### config.mk
export PLATFORM = asap7
export DESIGN_NAME = hilo_muldiv_unit
export DESIGN_NICKNAME = d
export VERILOG_FILES = /design/src/rtl/hilo_muldiv_unit.sv
export SDC_FILE = /design/constraint.sdc
export NUM_CORES = 1
export LEC_CHECK = 0
export BUFFER_PORTS_ARGS = -buffer_cell BUFx2_ASAP7_75t_R
export CORE_UTILIZATION = 55
export CORNER = BC
export DETAILED_ROUTE_END_ITERATION = 12
export GPL_ROUTABILITY_DRIVEN = 0
export GPL_TIMING_DRIVEN = 0
export PLACE_DENSITY = 0.72
export SYNTH_ARGS = -nofsm -noshare
export SYNTH_HDL_FRONTEND = slang
export SYNTH_SLANG_ARGS = --single-unit
### constraint.sdc
# times in ps, capacitances in fF
create_clock -name clk -period 680 [get_ports clk]
set_input_delay 204 -clock clk [delete_from_list [all_inputs] [get_ports clk]]
set_output_delay 204 -clock clk [all_outputs]
set_load 1 [all_outputs]
### src/rtl/hilo_muldiv_unit.sv
// rtl/hilo_muldiv_unit.sv - iterative radix-2 multiply/divide unit owning HI/LO (optional MULDIV_EARLY_OUT_EN)
module hilo_muldiv_unit #(
  parameter int WIDTH = 32,
  parameter int CNT_W = 6
) (
  input  logic             clk,
  input  logic             rst_n,
  input  logic             start,
  input  logic [1:0]       op,
  input  logic [WIDTH-1:0] gr1,
  input  logic [WIDTH-1:0] gr2,
  input  logic             hi_we,
  input  logic             lo_we,
  input  logic [WIDTH-1:0] wdata,
  output logic             busy,
  output logic             done,
  output logic [WIDTH-1:0] hi,
  output logic [WIDTH-1:0] lo,
  output logic             zero,
  output logic             negative,
  output logic             overflow,
  output logic             div_by_zero
);

  typedef enum logic [1:0] {S_IDLE, S_CALC, S_FIX} state_t;

  localparam logic [CNT_W-1:0] LAST_ITER = CNT_W'(WIDTH - 1);

  state_t             state;
  logic [1:0]         op_q;
  logic [WIDTH-1:0]   mag_b;      // multiplicand or divisor magnitude
  logic [2*WIDTH-1:0] acc;        // {partial product high | remainder, multiplier | quotient}
  logic [CNT_W-1:0]   cnt;
  logic               res_neg;
  logic               rem_neg;
  logic               ovf_q;
  logic               dz_q;

  logic               a_neg, b_neg, dz_in;
  logic [WIDTH-1:0]   mag_a_in, mag_b_in;
  logic [WIDTH-1:0]   mul_add;
  logic [WIDTH:0]     mul_sum, div_sh, div_diff;
  logic [2*WIDTH-1:0] mul_next, div_next, prod_fix;
  logic [WIDTH-1:0]   quo_fix, rem_fix, fix_hi, fix_lo;

  // Operand magnitudes, one iteration step of each datapath, and final sign correction
  always_comb begin
    a_neg    = ~op[0] & gr1[WIDTH-1];
    b_neg    = ~op[0] & gr2[WIDTH-1];
    mag_a_in = a_neg ? -gr1 : gr1;
    mag_b_in = b_neg ? -gr2 : gr2;
    dz_in    = op[1] && (gr2 == '0);

    mul_add  = acc[0] ? mag_b : {WIDTH{1'b0}};
    mul_sum  = {1'b0, acc[2*WIDTH-1:WIDTH]} + {1'b0, mul_add};
    mul_next = {mul_sum, acc[WIDTH-1:1]};

    div_sh   = {acc[2*WIDTH-1:WIDTH], acc[WIDTH-1]};
    div_diff = div_sh - {1'b0, mag_b};
    div_next = div_diff[WIDTH] ? {div_sh[WIDTH-1:0], acc[WIDTH-2:0], 1'b0}
                               : {div_diff[WIDTH-1:0], acc[WIDTH-2:0], 1'b1};

    prod_fix = res_neg ? -acc : acc;
    quo_fix  = res_neg ? -acc[WIDTH-1:0] : acc[WIDTH-1:0];
    rem_fix  = rem_neg ? -acc[2*WIDTH-1:WIDTH] : acc[2*WIDTH-1:WIDTH];
    fix_hi   = op_q[1] ? rem_fix : prod_fix[2*WIDTH-1:WIDTH];
    fix_lo   = op_q[1] ? quo_fix : prod_fix[WIDTH-1:0];
  end

  // Control FSM, iteration datapath, HI/LO registers and result flags
  always_ff @(posedge clk or negedge rst_n) begin
    if (!rst_n) begin
      state       <= S_IDLE;
      op_q        <= 2'b00;
      mag_b       <= '0;
      acc         <= '0;
      cnt         <= '0;
      res_neg     <= 1'b0;
      rem_neg     <= 1'b0;
      ovf_q       <= 1'b0;
      dz_q        <= 1'b0;
      busy        <= 1'b0;
      done        <= 1'b0;
      hi          <= '0;
      lo          <= '0;
      zero        <= 1'b0;
      negative    <= 1'b0;
      overflow    <= 1'b0;
      div_by_zero <= 1'b0;
    end else begin
      done <= 1'b0;
      // mthi/mtlo land first so that a completing operation in the same edge wins
      if (!busy) begin
        if (hi_we) hi <= wdata;
        if (lo_we) lo <= wdata;
      end
      case (state)
        S_IDLE: begin
          if (start) begin
            op_q    <= op;
            mag_b   <= mag_b_in;
            res_neg <= a_neg ^ b_neg;
            rem_neg <= a_neg;
            ovf_q   <= (op == 2'b10) && (gr1 == {1'b1, {(WIDTH-1){1'b0}}}) && (gr2 == {WIDTH{1'b1}});
            dz_q    <= dz_in;
            cnt     <= '0;
            if (dz_in) begin
              state <= S_FIX;
`ifdef MULDIV_EARLY_OUT_EN
            end else if (!op[1] && (mag_a_in == '0 || mag_b_in == '0)) begin
              acc   <= '0;
              state <= S_FIX;
            end else if (op[1] && (mag_a_in < mag_b_in)) begin
              acc   <= {mag_a_in, {WIDTH{1'b0}}};
              state <= S_FIX;
`endif
            end else begin
              acc   <= {{WIDTH{1'b0}}, mag_a_in};
              busy  <= 1'b1;
              state <= S_CALC;
            end
          end
        end
        S_CALC: begin
          acc <= op_q[1] ? div_next : mul_next;
          cnt <= cnt + 1'b1;
          if (cnt == LAST_ITER) state <= S_FIX;
        end
        S_FIX: begin
          done  <= 1'b1;
          busy  <= 1'b0;
          state <= S_IDLE;
          if (dz_q) begin
            div_by_zero <= 1'b1;
            zero        <= 1'b0;
            negative    <= 1'b0;
            overflow    <= 1'b0;
          end else begin
            hi          <= fix_hi;
            lo          <= fix_lo;
            div_by_zero <= 1'b0;
            overflow    <= ovf_q;
            zero        <= op_q[1] ? (fix_lo == '0) : ({fix_hi, fix_lo} == '0);
            negative    <= op_q[0] ? 1'b0 : (op_q[1] ? fix_lo[WIDTH-1] : fix_hi[WIDTH-1]);
          end
        end
        default: state <= S_IDLE;
      endcase
    end
  end

endmodule

==> results of run 1 <==
state kept, by name (all words and copies together) (netlist names), 2 cells and up:
signal and cells:
op_q 2, state 2, mag_b 32, acc 64
lo 32, hi 32, cnt 6
layer usage:
metal  track usage, %  up-vias  wire (um)
M5              3.205        6        213
M2              41.34    13700       3111
M3              32.50     2552       4049
M4              6.604      232       1480
M7                  0        -          0
M6                  0        0          1
M1                  -     8620          -
worst reg2reg max path, stage delays in order, from the launching register on:
cell         delay (ps)
DFFASRHQNx1          46
BUFx2                32
BUFx2                36
BUFx2                36
BUFx2                37
BUFx2                37
OR3x1                41
FAx1                 34
NAND2x1              14
OA22x2               22
OA211x2              27
OR2x2                21
AO211x2              21
AOI21x1              17
NOR3x1               17
OR4x1                31
NAND3x1              14
cell type report:
| type | count | area, sq um |
|---|---|---|
| multi-input combinational | 1748 | 195.3 |
| clock inverter | 15 | 4.301 |
| sequential | 180 | 68.23 |
| fill | 2905 | 194.7 |
| buffer | 176 | 13.36 |
| clock buffer | 17 | 5.307 |
| timing repair buffer | 174 | 13.21 |
| inverter | 192 | 8.427 |
| tie | 180 | 7.873 |
| tap | 168 | 4.899 |
through the flow:
| step | setup WS [ps] | total power [mW] | cell area, sq um | instances |
|---|---|---|---|---|
| final | 176.7 | 5.943 | 320.9 | 2850 |
| after CTS | 184.5 | 5.874 | 320.9 | 2850 |
| after detailed placement | 125.4 | 5.401 | 311.3 | 2818 |
| after floorplan | 187.7 | 4.752 | 293.2 | 2476 |
| after global placement | 127.5 | 5.370 | 310.6 | 2816 |
| after global routing | 176.8 | 6.081 | 320.9 | 2850 |
logic make-up (layout without fill, tap and decap cells):
| family | after synthesis | in the layout | synth area share [%] |
|---|---|---|---|
| compound gates | 690 | 690 | 27.56 |
| xor+xnor | 256 | 256 | 14.44 |
| fa+ha+maj | 40 | 40 | 1.890 |
| buf+inv | 368 | 574 | 7.633 |
| flops | 180 | 180 | 23.91 |
| other cells | 1 | 180 | 0.01533 |
| simple gates | 762 | 762 | 24.55 |
power by group through the flow:
stage / logic [mW] / registers (mW) / clock network (mW)
finish: 4.60 / 0.874 / 0.467
floorplan: 3.91 / 0.840 / 0
global route: 4.72 / 0.882 / 0.482
detailed placement: 4.52 / 0.878 / 0
CTS: 4.54 / 0.869 / 0.468
global placement: 4.49 / 0.879 / 0
final timing paths:
check,slack (ps),start,depth (start not counted),end
min reg2reg,40,zero,1,zero
max reg2reg,180,acc[0],16,acc[59]
min in group asynchronous,152,rst_n,1,mag_b[30]
max,177,gr2[0],10,acc[57]
min,40,zero,1,zero
max in group asynchronous,426,rst_n,2,lo[9]
placed cells by master, fill, tap and decap left out, drive strengths merged, types with 60 or more instances in the layout:
cell type / synthesis / final
AND3: 83 / 83
OA211: 96 / 96
AND4: 60 / 60
NOR2: 94 / 94
BUF: 176 / 367
OR2: 70 / 70
NAND2: 136 / 136
INV: 192 / 195
OA21: 170 / 170
TIEHI: 1 / 180
AND2: 170 / 170
XNOR2: 209 / 209
AO21: 192 / 192
OR3: 66 / 66
DFFASRHQN: 180 / 180
==> flow_summary.json, run 1 <==
{
  "status": "finished, final reports clean",
  "total_leakage_power_nw": 195.7,
  "synth_most_common_cell": "XNOR2x2",
  "synth_largest_area_cell": "DFFASRHQNx1",
  "max_slew_margin_pct": 52.07,
  "diodes": 0,
  "period_minus_slack_ps": 503.3,
  "grt_pass1_wl_um": 12780,
  "post-cts-setup-buffers": 0,
  "cts_resized": 0,
  "cp_slowest_stage_delay_ps": 58,
  "grt_max_degree": 76,
  "num_rows": 84,
  "timing.final.crit_share_pct": 74.01,
  "io_pins": 173,
  "cts_buffers": 17,
  "routedWlPerCell_um": 3.108,
  "htreeDepth": 4,
  "synth_cells": 2297,
  "dr.pass1.iters": 7,
  "ys_top_cells_by_area": "DFFASRHQNx1 (24%), XNOR2x2 (11%), OA21x2 (6.1%)",
  "tightest_slew_ps": 153.4,
  "start_util_pct": 55.35,
  "dieArea_sq_um": 613.9,
  "path_delay_family": "simple AND/OR/NAND/NOR gates",
  "cts_root_buf": "BUFx8",
  "p_seq_share_pct": 14.7,
  "clockBufferDepth": 2,
  "core_sq_um": 515.6,
  "die_w_um": 24.78,
  "dr.first_iter.drc_count": 709,
  "cp-end-kind": "register",
  "grt_pass1_vias": 21160,
  "syn_to_final_growth_pct": 12.46,
  "synthFlopType": "DFFASRHQNx1",
  "power_density_mw_per_mm2": 18520,
  "sw_frac_of_total_pct": 43.67,
  "p_comb_share_pct": 77.4,
  "syn_area_sq_um": 285.4,
  "avgSynthCellArea_sq_um": 0.1242,
  "drc": 0,
  "seq_area_frac_synth_pct": 23.91,
  "cts_sinks": 180,
  "die_h_um": 24.78,
  "critPathKind": "in2reg",
  "worst_path_max_delay_cell": "OR5x2",
  "grtUsageTotal_pct": 17.07,
  "yosysTopAreaCellShare_pct": 23.91,
  "async_reset_ff_share_pct": 100.0,
  "num_vias": 25110,
  "insertion_delay_ps": 68,
  "intPower_mw": 3.348,
  "path_clk_slew_ps": 12,
  "ys_warn_count": 1,
  "drive_gt1_share_pct": 45.71,
  "timing.setup.tns_ps": 0,
  "nets": 2774,
  "portBuffers": 172,
  "ant_nets": 0,
  "critPathBufInv": 3,
  "vias_per_cell": 8.812,
  "hold_class": "reg2reg",
  "drv_slew": 0,
  "drv_cap": 0,
  "post_synth_num_cell_types": 47,
  "dp_hpwl_um": 7155,
  "synth_common_cells": "XNOR2x2 (198), AO21x1 (191), INVx1 (190)",
  "clkPwrFrac_pct": 7.9,
  "rsz0062_at_grt": "false",
  "setup_viol": 0,
  "cp-start-kind": "input pin",
  "crit_chain": "BUFx2, OR5x1, OR4x2, OR3x1, OR4x1, OR5x2, NAND2x1, BUFx6f, BUFx3, AO222x2",
  "clock.fmax_mhz": 1987,
  "finClkSkew_ps": 9.842,
  "holdBufCountCts": 0,
  "crit_fanout": 10,
  "worstPathRequired_ps": 723,
  "finalHoldViolations": 0,
  "final_util_pct": 62.24,
  "routed_wl_um": 8857,
  "switching_power_mw": 2.596,
  "worstPathArrival_ps": 546,
  "grt.overflow.total": 0,
  "cts_tree": "done",
  "synth_seq_cells": 180,
  "peakVddDrop_mv": 5.299,
  "worst_hold_slack_ps": 39.65
}
No activity file was read; power rests on OpenSTA's default activity.
==> run 2, diff against run 1 <==
--- a/config.mk
+++ b/config.mk
@@ -5,6 +5,7 @@
 export SDC_FILE = /design/constraint.sdc
 export NUM_CORES = 1
 export LEC_CHECK = 0
+export ABC_AREA = 1
 export BUFFER_PORTS_ARGS = -buffer_cell BUFx2_ASAP7_75t_R
 export CORE_UTILIZATION = 55
 export CORNER = BC
==> constraint.sdc (replaced) <==
# times in ps, capacitances in fF
create_clock -name clk -period 500 [get_ports clk]
set_input_delay 150 -clock clk [delete_from_list [all_inputs] [get_ports clk]]
set_output_delay 150 -clock clk [all_outputs]
set_load 1 [all_outputs]
==> run 2 against run 1 <==
Compared with the run above: final area rose by 2.3%; via count is 2.0% lower; synthesized area up 2.7%; clock power up 37%; power is 24% higher; sequential power up 33%; non-clock buffer count shrank 53; first-iteration DRC count down 14%; cell count is 11% higher; synthesized cell count increased by 13%; highest routed layer unchanged.
==> flow_summary.json, run 2 <==
{
  "status": "finished, final reports clean",
  "cp-start-kind": "input pin",
  "regToRegEndpoint": "acc[57]",
  "cts_resized": 0,
  "cts_tree": "done",
  "core_sq_um": 529.2,
  "vias_per_cell": 7.815,
  "rsz0062_at_grt": "false",
  "timing.final.crit_share_pct": 78.35,
  "diodes": 0,
  "tightest_slew_ps": 140.5,
  "clkPwrFrac_pct": 8.7,
  "drv_cap": 0,
  "switching_power_mw": 3.724,
  "dp_hpwl_um": 7085,
  "htreeDepth": 4,
  "yosysTopAreaCellShare_pct": 23.27,
  "hold_depth": 1,
  "insertion_delay_ps": 67,
  "final_cell_mix": "INVx1 (389), NOR2x1 (321), NAND2x1 (291), BUFx2 (271), AO21x1 (229)",
  "largest_register_ffs": 64,
  "path_clk_slew_ps": 12,
  "die_w_um": 25.09,
  "syn_area_sq_um": 293.2,
  "holdBufCountCts": 0,
  "grt_pass1_vias": 21540,
  "avgSynthCellArea_sq_um": 0.1129,
  "synth_cells": 2596,
  "worst-r2r-setup-slack_ps": 139,
  "cp_slowest_stage_delay_ps": 37,
  "clock.fmax_mhz": 2553,
  "p_seq_share_pct": 15.8,
  "drive_gt1_share_pct": 26.51,
  "finClkSkew_ps": 7.324,
  "drv_slew": 0,
  "critPathKind": "in2reg",
  "synth_largest_area_cell": "DFFASRHQNx1",
  "synth_most_common_cell": "INVx1",
  "p_comb_share_pct": 75.5,
  "num_rows": 85,
  "dieArea_sq_um": 629.4,
  "peakVddDrop_mv": 6.154,
  "async_reset_ff_share_pct": 100.0,
  "fin_total_pwr_mw": 7.361,
  "syn_to_final_growth_pct": 12.00,
  "cts_buffers": 17,
  "synth_common_cells": "INVx1 (389), NOR2x1 (321), NAND2x1 (291)",
  "cts_sinks": 180,
  "hold_class": "reg2reg",
  "setup_viol": 0,
  "layout_commonest_cell": "INVx1",
  "start_util_pct": 55.41,
  "reg2reg_depth": 16,
  "drc": 0,
  "hold_start": "overflow",
  "post_synth_num_cell_types": 41,
  "die_h_um": 25.09,
  "grt_pass1_wl_um": 12390,
  "post-cts-setup-buffers": 0,
  "r2r-start": "acc[31]",
  "grt.overflow.total": 0,
  "io_pins": 173,
  "ant_nets": 0,
  "intPower_mw": 3.636,
  "max_slew_margin_pct": 56.11,
  "power_density_mw_per_mm2": 22410,
  "dr.first_iter.drc_count": 612,
  "worstPathArrival_ps": 436,
  "crit_fanout": 10,
  "synth_seq_cells": 180,
  "dr.pass1.iters": 4,
  "cp-end-kind": "register",
  "top_register": "acc",
  "ys_top_cells_by_area": "DFFASRHQNx1 (23%), NOR2x1 (9.6%), NAND2x1 (8.7%)",
  "num_vias": 24620,
  "worstPathRequired_ps": 545,
  "seq_area_frac_synth_pct": 23.27,
  "synthFlopType": "DFFASRHQNx1",
  "worst_path_max_delay_cell": "AND4x2",
  "multi_input_area_sq_um": 198.1,
  "crit_chain": "BUFx2, INVx1, AND4x1, AND3x4, NAND2x2, NOR2x2, AND2x4, AND4x2, NAND2x2, OAI21x1, INVx2, BUFx4f, OAI21x1",
  "grt_max_degree": 75,
  "portBuffers": 171,
  "total_leakage_power_nw": 185.1,
  "grtUsageTotal_pct": 15.94,
  "timing.setup.tns_ps": 0,
  "fill_cells": 3077,
  "register_area_sq_um": 68.23,
  "clockBufferDepth": 2,
  "cts_root_buf": "BUFx8",
  "routed_wl_um": 8401,
  "worstHoldEndpoint": "overflow",
  "ys_warn_count": 1,
  "period_minus_slack_ps": 391.8,
  "finalHoldViolations": 0,
  "sw_frac_of_total_pct": 50.59,
  "nets": 3072,
  "routedWlPerCell_um": 2.667
}
[run 2: power by group through the flow]
stage | Combinational [mW] | Sequential [mW] | Clock [mW]
after global placement | 5.44 | 1.17 | 0
final | 5.56 | 1.16 | 0.640
after CTS | 5.50 | 1.15 | 0.643
after global routing | 5.74 | 1.17 | 0.663
after detailed placement | 5.48 | 1.16 | 0
after floorplan | 4.73 | 1.11 | 0
[run 2: stage by stage]
step	instances	cell area [sq um]	setup WS, ps	util [%]	hold WS [ps]
2_1_floorplan	2775	301.0	107.2	-	36.36
3_3_place_gp	3116	318.5	55.27	60.18	39.81
3_5_place_dp	3118	319.1	55.10	60.31	40.88
4_1_cts	3150	328.4	117.2	62.06	41.10
5_1_grt	3150	328.4	105.5	62.06	42.93
6_report	3150	328.4	108.2	62.06	41.43
[run 2: worst max path at each step]
stage,startpoint,end,slack [ps],cells past startpoint
after floorplan,gr2[2],acc[34],107,12
after global placement,gr2[1],acc[42],55,13
after detailed placement,gr2[1],acc[44],55,13
after CTS,gr2[1],acc[42],117,13
after global routing,gr2[1],acc[42],105,13
final,gr2[1],acc[42],108,13
[run 2: critical path: cells and delay by family]
family                 cells  cell delay, ps
AO/OA/AOI/OAI              2              43
buffers and inverters      4              84
AND/OR/NAND/NOR            7             146
[run 2: final cells by class]
class | instances | area share [%]
Sequential cell | 180 | 20.78
Buffer | 124 | 2.908
Timing Repair Buffer | 173 | 4.000
Clock buffer | 18 | 1.687
Tie cell | 180 | 2.397
Clock inverter | 14 | 1.137
Tap cell | 170 | 1.510
Multi-Input combinational cell | 1897 | 60.31
Inverter | 394 | 5.270
[run 2: logic make-up (layout without fill, tap and decap cells)]
kind of cell / Yosys count / count (layout) / synth area share, %
AO/OA/AOI/OAI: 742 / 742 / 27.50
AND/OR/NAND/NOR: 991 / 991 / 31.09
buffers and inverters: 518 / 723 / 9.160
XOR/XNOR: 158 / 158 / 8.642
flip-flops: 180 / 180 / 23.27
adder cells (fa/ha/maj): 6 / 6 / 0.3182
other: 1 / 180 / 0.01492
[run 2: routing by layer]
metal	GRT usage (%)	part of all wire, %	vias up	routed length, um
M5	3.059	2.2	5	182
M6	0	0.036	0	3
M2	37.49	35	13340	2936
M4	5.143	15	160	1223
M7	0	0	-	0
M1	-	-	9027	-
M3	32.03	48	2081	4055
==> run 3, diff against run 2 <==
--- a/config.mk
+++ b/config.mk
@@ -12,7 +12,7 @@
 export DETAILED_ROUTE_END_ITERATION = 12
 export GPL_ROUTABILITY_DRIVEN = 0
 export GPL_TIMING_DRIVEN = 0
-export PLACE_DENSITY = 0.72
+export PLACE_DENSITY = 0.75
 export SYNTH_ARGS = -nofsm -noshare
 export SYNTH_HDL_FRONTEND = slang
 export SYNTH_SLANG_ARGS = --single-unit
==> constraint.sdc (replaced) <==
# times in ps, capacitances in fF
create_clock -name clk -period 330 [get_ports clk]
set_input_delay 99 -clock clk [delete_from_list [all_inputs] [get_ports clk]]
set_output_delay 99 -clock clk [all_outputs]
set_load 1 [all_outputs]
==> run 3 against run 2 <==
Compared with the run above: via count barely moved; sequential share of layout area is 0.21 points lower; register-to-register slack got worse by 130 ps; hold slack got worse by 3.0 ps; worst setup slack lost 100 ps; wire length decreased by 1.7%; clock power up 52%; sequential power rose by 50%; largest cell class unchanged; die area did not move.
==> flow_summary.json, run 3 (synthesis results as in run 2) <==
{
  "worst_hold_slack_ps": 38.38,
  "die_w_um": 25.09,
  "io_pins": 173,
  "top_register": "acc",
  "crit_chain": "BUFx2, XNOR2x2, AND2x2, INVx1, NOR2x1, NAND2x1, AOI21x1, OAI21x1, NAND3x1, NAND2x1, BUFx4f, BUFx6f, AND3x1, OAI21x1, OAI21x1",
  "peakVddDrop_mv": 11.14,
  "start_util_pct": 55.41,
  "clkPwrFrac_pct": 8.7,
  "dp_hpwl_um": 6968,
  "hold_class": "in2async",
  "multi_input_area_sq_um": 198.6,
  "nets": 3093,
  "worst_path_max_delay_cell": "DFFASRHQNx1",
  "setup_viol": 0,
  "crit_fanout": 10,
  "ant_nets": 0,
  "fill_cells": 2937,
  "tightest_slew_ps": 202.7,
  "regToRegEndpoint": "acc[37]",
  "status": "finished, final reports clean",
  "grt_pass1_wl_um": 12130,
  "cts_root_buf": "BUFx8",
  "finalHoldViolations": 0,
  "cp-end-kind": "register",
  "cts_tree": "done",
  "finClkSkew_ps": 8.594,
  "cts_buffers": 17,
  "total_leakage_power_nw": 188.4,
  "final_cell_mix": "INVx1 (379), NOR2x1 (316), NAND2x1 (288), BUFx2 (264), AO21x1 (229)",
  "worstPathRequired_ps": 376,
  "clockBufferDepth": 2,
  "routed_wl_um": 8260,
  "reg2reg_depth": 15,
  "core_sq_um": 529.2,
  "sw_frac_of_total_pct": 50.44,
  "final_util_pct": 62.69,
  "critPathKind": "reg2reg",
  "dr.pass1.iters": 4,
  "switching_power_mw": 5.686,
  "dieArea_sq_um": 629.4,
  "path_clk_slew_ps": 13,
  "insertion_delay_ps": 67,
  "layout_commonest_cell": "INVx1",
  "period_minus_slack_ps": 324.4,
  "cp_slowest_stage_delay_ps": 38,
  "cp-start-kind": "register",
  "grt.overflow.total": 0,
  "cts_sinks": 180,
  "register_area_sq_um": 68.23,
  "htreeDepth": 4,
  "diodes": 0,
  "largest_register_ffs": 64,
  "drv_slew": 0,
  "drv_cap": 0,
  "routedWlPerCell_um": 2.605,
  "max_slew_margin_pct": 36.65,
  "setup_slack_ps": 5.566,
  "r2r-start": "acc[46]",
  "timing.final.crit_share_pct": 98.31,
  "grt_pass1_vias": 21770,
  "intPower_mw": 5.587,
  "place_ws_ps": -57.58,
  "die_h_um": 25.09,
  "worstPathArrival_ps": 371,
  "p_comb_share_pct": 75.9,
  "portBuffers": 171,
  "clock.fmax_mhz": 3082,
  "num_rows": 85,
  "drc": 0,
  "p_seq_share_pct": 15.4,
  "vias_per_cell": 7.768,
  "rsz0062_at_grt": "true",
  "grtUsageTotal_pct": 15.50,
  "dr.first_iter.drc_count": 721,
  "drive_gt1_share_pct": 27.72,
  "syn_to_final_growth_pct": 13.15,
  "worst-r2r-setup-slack_ps": 6,
  "num_vias": 24630,
  "grt_max_degree": 67,
  "power_density_mw_per_mm2": 33980,
  "cp_common_cell": "OAI21x1"
}
[run 3: changes by cell type in the layout (fill, tap and decap cells not counted), sizes merged]
cell	previous run	this run
BUF	315	335
CKINVDC	10	12
INV	398	397
[run 3: layer usage]
layer  global-route usage, %  vias up  share of wire (%)  routed length, um
M2                     35.54    13200                 34               2772
M4                     5.694      196                 16               1294
M7                         0        -                  0                  0
M5                     3.109        7                2.6                217
M6                         0        0               0.13                 11
M1                         -     9069                  -                  -
M3                     31.22     2163                 48               3964
[run 3: layout make-up]
| cell class | instances | share of cell area (%) |
|---|---|---|
| buffer | 124 | 2.971 |
| tie | 180 | 2.373 |
| tap | 170 | 1.494 |
| sequential | 180 | 20.57 |
| inverter | 394 | 5.300 |
| timing repair buffer | 194 | 4.531 |
| clock buffer | 17 | 1.600 |
| clock inverter | 15 | 1.305 |
| multi-input combinational | 1897 | 59.86 |
[run 3: worst max path at each step]
| stage | from | end | slack [ps] | cells after the start |
|---|---|---|---|---|
| finish | acc[46] | acc[37] | 6 | 15 |
| global route | acc[37] | acc[51] | -2 | 17 |
| CTS | acc[44] | acc[37] | 0.2 | 15 |
| detailed placement | gr2[2] | acc[42] | -58 | 13 |
| global placement | gr2[2] | acc[42] | -56 | 13 |
| floorplan | gr2[2] | acc[34] | -3 | 12 |
[run 3: power by group through the flow]
stage | sequential [mW] | clock, mW | combinational, mW
2_1_floorplan | 1.68 | 0 | 7.17
3_3_place_gp | 1.76 | 0 | 8.23
3_5_place_dp | 1.76 | 0 | 8.31
4_1_cts | 1.73 | 0.982 | 8.37
5_1_grt | 1.75 | 1.01 | 8.84
6_report | 1.74 | 0.976 | 8.56
[run 3: timing repair]
item,CTS,global route
setup buffers,4,17
resized for setup,5,19
pin swaps,1,11
gates cloned,0,0
hold buffers,0,0
setup endpoints to repair,29,33
[run 3: worst max-delay path, delay by kind of cell, from the launching register on]
kind	cells	cell delay (ps)
simple gates	6	103
buf+inv	4	76
compound gates	4	48
flops	1	38
xor+xnor	1	35
[run 3: through the flow]
step / setup TNS (ps) / std cells / instance area (sq um) / power (mW)
after floorplan: -34.64 / 2775 / 301.4 / 8.854
after global placement: -4096 / 3116 / 318.8 / 9.991
after detailed placement: -3182 / 3118 / 319.5 / 10.07
after CTS: 0 / 3154 / 329.7 / 11.08
after global routing: -5.120 / 3171 / 331.8 / 11.60
final: 0 / 3171 / 331.8 / 11.27
